===== src/rtl/instr_encoder_pkg.sv =====
// rtl/instr_encoder_pkg.sv - RV32I opcode constants and encoder word type
//
// Purpose : opcode constants and the NOP word used by the encoder and by the
//           decoder, plus the struct that travels through the encoder buffer.
// Ports   : none (package).
package instr_encoder_pkg;

    localparam logic [6:0] OP_LOAD   = 7'h03;
    localparam logic [6:0] OP_IMM    = 7'h13;
    localparam logic [6:0] OP_JALR   = 7'h67;
    localparam logic [6:0] OP_STORE  = 7'h23;
    localparam logic [6:0] OP_BRANCH = 7'h63;
    localparam logic [6:0] OP_JAL    = 7'h6F;
    localparam logic [6:0] OP_LUI    = 7'h37;
    localparam logic [6:0] OP_AUIPC  = 7'h17;
    localparam logic [6:0] OP_REG    = 7'h33;

    localparam logic [31:0] NOP = 32'h0000_0013;

    // One buffered output word: encoding, byte address, illegal flag.
    typedef struct packed {
        logic [31:0] instr;
        logic [31:0] addr;
        logic        illegal;
    } enc_word_t;

endpackage


===== src/rtl/instr_pack.sv =====
// rtl/instr_pack.sv - combinational RV32I field packer
//
// Purpose : packs opcode, register fields and the compact immediate into a
//           32-bit RV32I word; unsupported opcodes become NOP + illegal.
// Ports   : i_op, i_func, i_op_2, i_rd, i_rs1, i_rs2, i_imm -> field inputs
//           o_instr   -> encoded word
//           o_illegal -> opcode was not supported
module instr_pack
    import instr_encoder_pkg::*;
(
    input  logic [6:0]  i_op,
    input  logic [2:0]  i_func,
    input  logic [6:0]  i_op_2,
    input  logic [4:0]  i_rd,
    input  logic [4:0]  i_rs1,
    input  logic [4:0]  i_rs2,
    input  logic [19:0] i_imm,
    output logic [31:0] o_instr,
    output logic        o_illegal
);

    always_comb begin
        o_instr   = NOP;
        o_illegal = 1'b0;
        case (i_op)
            OP_REG:
                o_instr = {i_op_2, i_rs2, i_rs1, i_func, i_rd, i_op};
            OP_LOAD, OP_JALR:
                o_instr = {i_imm[11:0], i_rs1, i_func, i_rd, i_op};
            OP_IMM: begin
                // Shift-immediates carry funct7 above a 5-bit shamt.
                if (i_func == 3'd1 || i_func == 3'd5)
                    o_instr = {i_op_2, i_imm[4:0], i_rs1, i_func, i_rd, i_op};
                else
                    o_instr = {i_imm[11:0], i_rs1, i_func, i_rd, i_op};
            end
            OP_STORE:
                o_instr = {i_imm[11:5], i_rs2, i_rs1, i_func, i_imm[4:0], i_op};
            // Branch/jump immediates arrive already shifted right by one.
            OP_BRANCH:
                o_instr = {i_imm[11], i_imm[9:4], i_rs2, i_rs1, i_func,
                           i_imm[3:0], i_imm[10], i_op};
            OP_JAL:
                o_instr = {i_imm[19], i_imm[9:0], i_imm[10], i_imm[18:11],
                           i_rd, i_op};
            OP_LUI, OP_AUIPC:
                o_instr = {i_imm, i_rd, i_op};
            default: begin
                o_instr   = NOP;
                o_illegal = 1'b1;
            end
        endcase
    end

endmodule


===== src/rtl/instr_encoder.sv =====
// rtl/instr_encoder.sv - RV32I instruction encoder with 2-entry output buffer
//
// Purpose : accepts instruction fields, encodes them through instr_pack,
//           tags each word with its byte address and buffers up to two
//           words toward the output handshake.
// Ports   : clk, rst_n (async active-low), flush (sync clear)
//           in_valid/in_ready + op, func, op_2, rd, rs1, rs2, imm -> input side
//           out_valid/out_ready, out_instr, out_addr, out_illegal -> output side
//           illegal_cnt -> saturating count of accepted illegal opcodes
module instr_encoder
    import instr_encoder_pkg::*;
#(
    parameter int          ADDR_W    = 10,
    parameter logic [31:0] BASE_ADDR = 32'h0000_0000
) (
    input  logic        clk,
    input  logic        rst_n,
    input  logic        flush,
    input  logic        in_valid,
    output logic        in_ready,
    input  logic [6:0]  op,
    input  logic [2:0]  func,
    input  logic [6:0]  op_2,
    input  logic [4:0]  rd,
    input  logic [4:0]  rs1,
    input  logic [4:0]  rs2,
    input  logic [19:0] imm,
    output logic        out_valid,
    input  logic        out_ready,
    output logic [31:0] out_instr,
    output logic [31:0] out_addr,
    output logic        out_illegal,
    output logic [7:0]  illegal_cnt
);

    logic [1:0]        r_count;
    logic [ADDR_W-1:0] r_seq;
    logic [7:0]        r_ill_cnt;
    logic              r_out_valid;
    logic              r_in_ready;
    enc_word_t         r_head;   // entry presented on the output
    enc_word_t         r_tail;   // second entry, valid only when count == 2

    logic [31:0] w_instr;
    logic        w_illegal;
    enc_word_t   w_word;
    logic        w_push;
    logic        w_pop;
    logic [1:0]  w_count_nxt;

    instr_pack u_pack (
        .i_op     (op),
        .i_func   (func),
        .i_op_2   (op_2),
        .i_rd     (rd),
        .i_rs1    (rs1),
        .i_rs2    (rs2),
        .i_imm    (imm),
        .o_instr  (w_instr),
        .o_illegal(w_illegal)
    );

    assign w_word.instr   = w_instr;
    assign w_word.addr    = BASE_ADDR + (32'(r_seq) << 2);
    assign w_word.illegal = w_illegal;

    // An input offered alongside flush is dropped.
    assign w_push = in_valid && r_in_ready && !flush;
    assign w_pop  = r_out_valid && out_ready;

    always_comb begin
        w_count_nxt = r_count;
        if (w_push && !w_pop)
            w_count_nxt = r_count + 2'd1;
        else if (!w_push && w_pop)
            w_count_nxt = r_count - 2'd1;
    end

    always_ff @(posedge clk or negedge rst_n) begin
        if (!rst_n) begin
            r_count     <= 2'd0;
            r_seq       <= '0;
            r_ill_cnt   <= 8'd0;
            r_out_valid <= 1'b0;
            r_in_ready  <= 1'b0;
            r_head      <= '{instr: 32'd0, addr: BASE_ADDR, illegal: 1'b0};
            r_tail      <= '0;
        end else if (flush) begin
            // Buffered data regs keep their contents; out_valid hides them.
            r_count     <= 2'd0;
            r_seq       <= '0;
            r_out_valid <= 1'b0;
            r_in_ready  <= 1'b1;
        end else begin
            if (w_push) begin
                r_seq <= r_seq + ADDR_W'(1);
                if (w_illegal && r_ill_cnt != 8'hFF)
                    r_ill_cnt <= r_ill_cnt + 8'd1;
            end
            case (r_count)
                2'd0: begin
                    if (w_push)
                        r_head <= w_word;
                end
                2'd1: begin
                    // Push with pop replaces the head; push alone fills tail.
                    if (w_push && w_pop)
                        r_head <= w_word;
                    else if (w_push)
                        r_tail <= w_word;
                end
                default: begin
                    // in_ready is low at count 2, so only a pop can occur.
                    if (w_pop)
                        r_head <= r_tail;
                end
            endcase
            r_count     <= w_count_nxt;
            r_out_valid <= (w_count_nxt != 2'd0);
            r_in_ready  <= (w_count_nxt != 2'd2);
        end
    end

    assign in_ready    = r_in_ready;
    assign out_valid   = r_out_valid;
    assign out_instr   = r_head.instr;
    assign out_addr    = r_head.addr;
    assign out_illegal = r_head.illegal;
    assign illegal_cnt = r_ill_cnt;

endmodule


===== config.mk =====
export PLATFORM = ihp-sg13g2
export DESIGN_NAME = instr_encoder
export DESIGN_NICKNAME = d
export VERILOG_FILES = /design/src/rtl/instr_encoder_pkg.sv /design/src/rtl/instr_pack.sv /design/src/rtl/instr_encoder.sv
export SDC_FILE = /design/constraint.sdc
export NUM_CORES = 1
export LEC_CHECK = 0
export BUFFER_PORTS_ARGS = -buffer_cell sg13g2_buf_4
export CAP_MARGIN = 20
export CORE_MARGIN = 25
export CORE_UTILIZATION = 30
export DETAILED_ROUTE_END_ITERATION = 16
export SLEW_MARGIN = 20
export SYNTH_ARGS = -nofsm -noshare
export SYNTH_HDL_FRONTEND = slang
export SYNTH_SLANG_ARGS = --single-unit

===== constraint.sdc =====
create_clock -name clk -period 1.31 [get_ports clk]
set_clock_uncertainty 0.05 [all_clocks]
set_input_delay 0.1965 -clock clk [delete_from_list [all_inputs] [get_ports clk]]
set_output_delay 0.1965 -clock clk [all_outputs]
set_load 0.01 [all_outputs]

==> results of run 1 <==
[power by group through the flow]
stage / clock network [W] / logic [W] / registers [W]
final: 0.00282 / 0.00231 / 0.00586
after global routing: 0.00298 / 0.00255 / 0.00595
after CTS: 0.00287 / 0.00236 / 0.00588
after detailed placement: 0 / 0.00233 / 0.00592
after global placement: 0 / 0.00232 / 0.00590
after floorplan: 0 / 0.00103 / 0.00592
[sequential cells by signal, summed over array words and instances, names as in the netlist]
register     flops
illegal_cnt      8
in_ready         1
out_addr        10
out_illegal      1
out_instr       31
out_valid        1
r_count          2
r_seq           10
r_tail          42
[kinds of logic (layout without fill, tap and decap cells)]
group	after synthesis	in the layout	share of synthesized area, %
flops	106	106	50.7
other cells	1	22	0.0709
simple gates	180	180	16.5
compound gates	164	164	16.2
buf+inv	104	277	8.70
mux	30	30	5.31
xor+xnor	18	18	2.55
[cells in the final DEF (no fill, tap or decap), drive strengths merged, types with 12 or more instances in the layout]
cell / n
nand2: 35
nand3: 12
inv: 39
tielo: 22
nor2: 44
a21oi: 49
dfrbpq: 106
a21o: 17
buf: 238
nor3: 16
mux2: 30
o21ai: 53
nor4: 12
and2: 18
a22oi: 38
[stage by stage]
stage / setup WS (ps) / util [%]
2_1_floorplan: 96.4 / -
3_3_place_gp: -112 / 36.7
3_5_place_dp: -132 / 36.7
4_1_cts: 47.2 / 39.0
5_1_grt: 8.37 / 39.1
6_report: 96.5 / 39.1
[path summary, 6_finish.rpt]
check,end,startpoint,slack (ps),cells after the start
max,out_instr[5],r_count[1],100,6
min,out_instr[6],rst_n,70,1
max reg2reg,out_instr[5],r_count[1],100,6
min reg2reg,r_tail[34],r_tail[34],230,1
max in group asynchronous,r_seq[9],rst_n,700,3
min in group clk,out_instr[10],rd[3],120,3
[timing repair]
item,CTS,global route
gates resized for setup,0,2
cloned,0,0
setup endpoints to repair,38,8
pin swaps,1,1
setup buffers,2,2
[area by class of cell]
class                   instances  area (µm²)
repair buffers                221        2610
inverters                      33         181
multi-input cells             392        4160
clock inverters                 6        32.7
tie cells                      22         160
fillers                      2102       20400
flip-flops and latches        106        5190
clock buffers                  17         749
[routing by layer]
layer | GRT usage, % | routed length [µm]
Metal2 | 13.8 | 12200
Metal3 | 9.99 | 11400
Metal4 | 0 | 795
Metal5 | 0 | 0
==> metrics.cfg, run 1 <==
[outcome]
status = finished, violations left
failed_checks = fanout limit

[critical_path]
slowest_delay_ps = 210
crit_family = buffers and inverters
worstPathArrival_ps = 1330
end_kind = register
worst-path-max-fanout = 6
critPathBufInv = 2
crit_slowest_cell = dfrbpq_1
crit_type = reg -> reg
critPathLaunchType = register
crit_required_ps = 1430
crit_path_frequent_cell = buf_2
worstPathCellList = or2_1 > a221oi_1 > buf_2 > nand2_1 > buf_2 > o21ai_1

[global_route]
grt.total_usage_pct = 5.86
grt_max_degree = 17
grt_pass1_wl_um = 36300
grt-ovfl-total = 0
grt_pass1_vias = 5145
antenna_found_initial = 0

[drt]
vias = 4853
route.antenna.remaining_nets = 0
post_drt_wl_per_cell_um = 30.7
dr.pass1.iters = 4
drt_iter0_markers = 280
drc = 0
routed_wl_um = 24500
avgViaCountPerCell = 6.09

[final_layout]
drive_above_1_share_pct = 22.6
area_delta_synth_final_pct = 27.7
fin_cells = 797
final_nets = 850
final_cell_area_mm2 = 0.0131
diodes = 0

[floorplanning]
die_w_um = 235
initial_core_util_pct = 30.6
die_area_mm2 = 0.0551
io_pins = 132
core-area_mm2 = 0.0334
tap_cells = 0
die_h_um = 235
rows = 48

[pwr]
clockPowerShare_pct = 25.7
p_comb_share_pct = 21.0
power_frac_seq_pct = 53.3
power.leakage_nw = 1360
ir_drop_v = 0.0180
total_power_w = 0.0110
netSwitchingFraction_pct = 22.2
p_int_w = 0.00856
powerDensity_mw_per_mm2 = 840
switchingPower_w = 0.00244

[synthesis]
synth_area_mm2 = 0.0102
yosysWarningCount = 1
ys_ff_latch = 106
synth_top_area_share_pct = 50.7
yosysTopAreaCell = dfrbpq_1
ys.flop_type = dfrbpq_1
synthCells = 603
synthTopCellsByArea = dfrbpq_1 51%, mux2_1 5.3%, o21ai_1 4.7%, a21oi_1 4.3%, a22oi_1 4.0%
synth_commonest_cells = 106 x dfrbpq_1, 53 x o21ai_1, 49 x a21oi_1
ys_types = 34
synth.most_common_cell = dfrbpq_1
ys_seq_area_share_pct = 50.7
avgSynthCellArea_um2 = 17.0

[clock_tree]
clock_sinks = 106
cts_root_buf = buf_8
ctsHoldBuffers = 0
cts_buffers = 17
clk-insertion-delay-late_ps = 300
clkTransAtPathRegs_ps = 30
cts_max_path_buffers = 2
htree_levels = 4
tritoncts = done

[sta]
grt_setup_unrepaired = no
hold_viol_final = 0
period_share_pct = 92.6
worst_slew_margin_rel_pct = 84.8
tns_ps = 0
setup_violations = 0
slew_violations = 0
clock.fmax_ghz = 0.824
whs_ps = 74.7
tightestPinTransition_ps = 382
drv_fanout = 1
finalCriticalPeriod_ps = 1210

[hold_path]
holdCritPathClass = in -> async

[place]
place.gp.congestion = 0.530
dp_hpwl_um = 19600
portBuffers = 109
dpl.cell_count = 770
dpl_cell_area_mm2 = 0.0123

[job]
cap_violations = 0

No activity file was read; power rests on OpenSTA's default activity.
==> run 2, diff against run 1 <==
BUFFER_PORTS_ARGS = -buffer_cell sg13g2_buf_2   (was -buffer_cell sg13g2_buf_4)
==> run 2 against run 1 <==
- the flow still finishes with violations (fanout limit)
- combinational power is 10% lower
- final cell count increased by 2.1%
- sequential cell count unchanged
- worst setup slack improved by 11 ps
- critical path type unchanged
- largest cell class unchanged
==> metrics.cfg, run 2 (synthesis gave the netlist of run 1 again) <==
[outcome]
status = finished, violations left
failed_checks = fanout limit

[drt]
routed_wl_um = 24600
dr.pass1.iters = 4
avgViaCountPerCell = 6.04
vias = 4919
post_drt_wl_per_cell_um = 30.2
route.antenna.remaining_nets = 0
drt_iter0_markers = 199
drc = 0

[global_route]
grt.total_usage_pct = 5.93
grt_pass1_wl_um = 36600
grtUsagemetal2_pct = 13.9
grt_max_degree = 17
antenna_found_initial = 0
use_metal3_pct = 10.2
grt-ovfl-total = 0
grt_pass1_vias = 5154
grt_util_metal4_pct = 0
top_usage_layer = Metal2

[clock_tree]
ctsHoldBuffers = 0
cts_max_path_buffers = 2
cts_root_buf = buf_8
cts_buffers = 17
clk-insertion-delay-late_ps = 300
htree_levels = 4
tritoncts = done
clock_sinks = 106
clkTransAtPathRegs_ps = 30

[sta]
slew_violations = 0
clock.fmax_ghz = 0.832
setup_violations = 0
drv_fanout = 1
hold_viol_final = 0
whs_ps = 128
tightestPinTransition_ps = 258
grt_setup_unrepaired = no
period_share_pct = 91.8
finalCriticalPeriod_ps = 1200
worst_slew_margin_rel_pct = 89.7

[critical_path]
crit_path_frequent_cell = buf_1
end_kind = register
crit_type = reg -> reg
worstPathArrival_ps = 1340
slowest_delay_ps = 200
worstPathCellList = nand2_1 > buf_1 > or4_1 > buf_1 > mux2_1
crit_required_ps = 1440
worst-path-max-fanout = 8
critPathLaunchType = register
crit_slowest_cell = dfrbpq_1
crit_family = buffers and inverters
critPathBufInv = 2

[pwr]
total_power_w = 0.0107
ir_drop_v = 0.0160
power_frac_seq_pct = 54.6
switchingPower_w = 0.00240
p_comb_share_pct = 19.4
power.leakage_nw = 1370
p_int_w = 0.00833
netSwitchingFraction_pct = 22.4
clockPowerShare_pct = 26.1
powerDensity_mw_per_mm2 = 845

[floorplanning]
die_area_mm2 = 0.0551
initial_core_util_pct = 30.6
tap_cells = 0
die_h_um = 235
rows = 48
io_pins = 132
die_w_um = 235
core-area_mm2 = 0.0334

[place]
dp_hpwl_um = 20000
portBuffers = 109
place.gp.congestion = 0.550

[final_layout]
seq_area_mm2 = 0.00519
top_register = r_tail
final_nets = 867
diodes = 0
mostFrequentLayoutCell = buf_2
drive_above_1_share_pct = 22.5
final_cell_mix = 134 x buf_2, 106 x dfrbpq_1, 82 x buf_1, 53 x o21ai_1, 49 x a21oi_1
largest_reg_flops = 42
multi_input_area_mm2 = 0.00415
fillers = 2110
area_delta_synth_final_pct = 24.0

[job]
cap_violations = 0

[hold_path]
holdCritPathClass = in -> async

-- run 2: cell types whose count changed in the layout (fill, tap and decap cells not counted), sizes merged --
cell | previous run | this run
buf | 238 | 255
-- run 2: worst paths after layout --
| path | startpoint | to | slack (ps) | cells after the start |
|---|---|---|---|---|
| setup / recovery | in_ready | r_tail[9] | 110 | 5 |
| hold / removal | rst_n | r_seq[7] | 130 | 1 |
| setup reg to reg | in_ready | r_tail[9] | 110 | 5 |
| hold reg to reg | out_illegal | out_illegal | 230 | 2 |
| max in group asynchronous | rst_n | illegal_cnt[7] | 700 | 3 |
| min in group clk | rd[0] | r_tail[40] | 130 | 3 |
-- run 2: cell type report --
cell class	instances	share of cell area, %
Sequential cell	106	40.9
Multi-Input combinational cell	392	32.7
Timing Repair Buffer	238	17.6
Clock buffer	17	5.90
Inverter	33	1.43
Tie cell	22	1.26
Clock inverter	6	0.257
-- run 2: stage by stage --
step / cell area, µm² / TNS [ps] / utilization (%) / worst slack, ps / instances
2_1_floorplan: 10400 / 0 / - / 96.4 / 624
3_3_place_gp: 11900 / -632 / 35.5 / -94.1 / 786
3_5_place_dp: 11900 / -1430 / 35.5 / -81.4 / 786
4_1_cts: 12700 / 0 / 37.8 / 62.0 / 809
5_1_grt: 12700 / 0 / 38.0 / 6.61 / 814
6_report: 12700 / 0 / 38.0 / 107 / 814
-- run 2: per-layer routing --
| layer | routed length [µm] | vias to the layer above | part of all wire (%) |
|---|---|---|---|
| Metal2 | 12500 | 2259 | 51 |
| Metal4 | 423 | 0 | 1.7 |
| Metal1 | - | 2566 | - |
| Metal5 | 0 | - | 0 |
| Metal3 | 11600 | 94 | 47 |
-- run 2: power by group through the flow --
stage / logic (W) / registers [W] / clock network [W]
CTS: 0.00211 / 0.00587 / 0.00285
global route: 0.00232 / 0.00594 / 0.00296
global placement: 0.00208 / 0.00590 / 0
floorplan: 0.00103 / 0.00592 / 0
detailed placement: 0.00211 / 0.00590 / 0
finish: 0.00208 / 0.00586 / 0.00280
-- run 2: what timing repair did --
action                                  in CTS  in global routing
endpoints found under the setup margin       0                 12
resized for setup                            0                  2
setup buffers                                0                  5
==> run 3, diff against run 2 <==
ABC_AREA = 1   (was default)
==> run 3 against run 2 <==
- the flow still finishes with violations (fanout limit)
- sequential share of layout area decreased by 0.44 points
- sequential power increased by 3.6%
- register-to-register slack improved by 20 ps
- final cell count increased by 14%
- synthesized cell count increased by 20%
- critical path depth increased by 6
- fmax increased by 1.3%
- utilization increased by 0.13 points
- critical path type unchanged
- critical endpoint is now r_tail[47]
- largest power group unchanged
==> metrics.cfg, run 3 <==
[outcome]
status = finished, violations left
failed_checks = fanout limit

[drt]
route.metal4.wl_um = 1210
drc = 0
dr.pass1.iters = 4
route.metal3.wl_um = 10300
drt_iter0_markers = 293
route.antenna.remaining_nets = 0
wl_metal2_um = 12300
post_drt_wl_per_cell_um = 25.8
routed_wl_um = 23800
avgViaCountPerCell = 5.62
vias = 5197

[final_layout]
utilization_pct = 38.1
fin_cells = 924
area_delta_synth_final_pct = 23.2
top_register = r_tail
seq_area_mm2 = 0.00519
final_nets = 977
largest_reg_flops = 42
final_cell_mix = 207 x nand2_1, 123 x buf_2, 105 x dfrbpq_1, 75 x o21ai_1, 69 x buf_1
multi_input_area_mm2 = 0.00430
mostFrequentLayoutCell = nand2_1
fillers = 2201
diodes = 0
drive_above_1_share_pct = 20.9

[synthesis]
synth.most_common_cell = nand2_1
synthCells = 722
synth_top_area_share_pct = 49.8
ys.flop_type = dfrbpq_1
ys_ff_latch = 106
ys_seq_area_share_pct = 49.8
synth_commonest_cells = 210 x nand2_1, 106 x dfrbpq_1, 75 x o21ai_1
yosysWarningCount = 1
synth_area_mm2 = 0.0104
avgSynthCellArea_um2 = 14.4
ys_types = 27
yosysTopAreaCell = dfrbpq_1
synthTopCellsByArea = dfrbpq_1 50%, nand2_1 15%, o21ai_1 6.5%, a21oi_1 3.7%, nand3_1 3.3%

[clock_tree]
cts_buffers = 17
cts_max_path_buffers = 2
clock_sinks = 106
cts_root_buf = buf_8
clkTransAtPathRegs_ps = 30
tritoncts = done
htree_levels = 4
clk-insertion-delay-late_ps = 310

[sta]
hold_viol_final = 0
worst_slew_margin_rel_pct = 88.3
setup_slack_ps = 123
tightestPinTransition_ps = 294
slew_violations = 0
period_share_pct = 90.6
setup_violations = 0
drv_fanout = 1
clock.fmax_ghz = 0.842
finalCriticalPeriod_ps = 1190

[floorplanning]
initial_core_util_pct = 30.9
die_area_mm2 = 0.0559
die_h_um = 236
core-area_mm2 = 0.0337
rows = 48
die_w_um = 236
tap_cells = 0
io_pins = 132

[pwr]
switchingPower_w = 0.00246
powerDensity_mw_per_mm2 = 866
ir_drop_v = 0.0127
netSwitchingFraction_pct = 22.1
power.leakage_nw = 1370
power_frac_seq_pct = 54.6
p_int_w = 0.00865
clockPowerShare_pct = 25.1
p_comb_share_pct = 20.2

[place]
dp_hpwl_um = 19500
dp_slack_ps = -38.5
portBuffers = 109
dpl.cell_count = 898
place.gp.congestion = 0.516

[critical_path]
crit_type = reg -> reg
reg2reg_depth = 11
cp-startpoint = in_ready
regToRegStartpoint = in_ready
worst-path-max-fanout = 8
worstPathArrival_ps = 1290
critPathLaunchType = register
crit_required_ps = 1420
end_kind = register

[global_route]
antenna_found_initial = 0
grt_max_degree = 17
grt-ovfl-total = 0
grt_pass1_vias = 5466
grt.total_usage_pct = 5.77
grt_pass1_wl_um = 36200

[hold_path]
holdCritPathClass = in -> reg
whs_path_depth = 5
hp-start = imm[7]

[job]
cap_violations = 0

-- run 3: area by class of cell --
| cell class | count | share of cell area [%] |
|---|---|---|
| tie cells | 22 | 1.24 |
| clock inverters | 6 | 0.254 |
| flip-flops and latches | 106 | 40.5 |
| repair buffers | 213 | 15.7 |
| inverters | 68 | 3.05 |
| clock buffers | 17 | 5.84 |
| multi-input cells | 492 | 33.5 |
-- run 3: metrics by stage --
stage	cell area, µm²	power [W]	hold WS (ps)	TNS (ps)
2_1_floorplan	10600	0.00731	205	0
3_3_place_gp	12000	0.00839	227	-30.1
3_5_place_dp	12000	0.00843	232	-431
4_1_cts	12800	0.0113	95.9	0
5_1_grt	12800	0.0117	81.8	-21.6
6_report	12800	0.0111	116	0
-- run 3: cell families after synthesis --
kind of cell    count (synthesis)  synth area share (%)
xor+xnor                        9                  1.25
compound gates                133                  11.9
simple gates                  335                  25.3
buf+inv                       123                  9.07
other cells                     1                0.0696
flops                         106                  49.8
mux                            15                  2.61
-- run 3: metal layers --
layer | global-route usage [%] | part of all wire, % | vias to the layer above
Metal1 | - | - | 2763
Metal2 | 14.6 | 52 | 2317
Metal3 | 8.88 | 43 | 117
Metal4 | 0.220 | 5.1 | 0
Metal5 | 0 | 0 | -
-- run 3: worst paths after layout --
path,slack [ps],to
max,120,r_tail[47]
max in group asynchronous,700,out_instr[23]
max reg2reg,120,r_tail[47]
min reg2reg,240,r_tail[4]
min in group asynchronous,130,r_tail[42]
min,120,r_tail[60]
-- run 3: critical path, cell delays in order, from the launching register on --
cell      delay (ps)
dfrbpq_1         190
nand2_2           80
inv_4             40
nand2_2           50
nor2_2            60
nand2_1          100
nor2_2            80
buf_8            100
buf_8             80
buf_2            100
nand2_1           60
o21ai_1           50
-- run 3: power groups by stage --
stage	Combinational [W]	Sequential (W)	Clock, W
2_1_floorplan	0.00113	0.00618	0
3_3_place_gp	0.00229	0.00610	0
3_5_place_dp	0.00231	0.00612	0
4_1_cts	0.00232	0.00609	0.00285
5_1_grt	0.00257	0.00615	0.00297
6_report	0.00225	0.00607	0.00279
-- run 3: timing repair --
action                                  CTS  global route
gates cloned                              0             0
hold buffers                              1             0
setup buffers                             0             2
endpoints found under the setup margin   30            41
pin swaps                                 0             5
gates resized for setup                   2             8
endpoints found under the hold margin     2             0
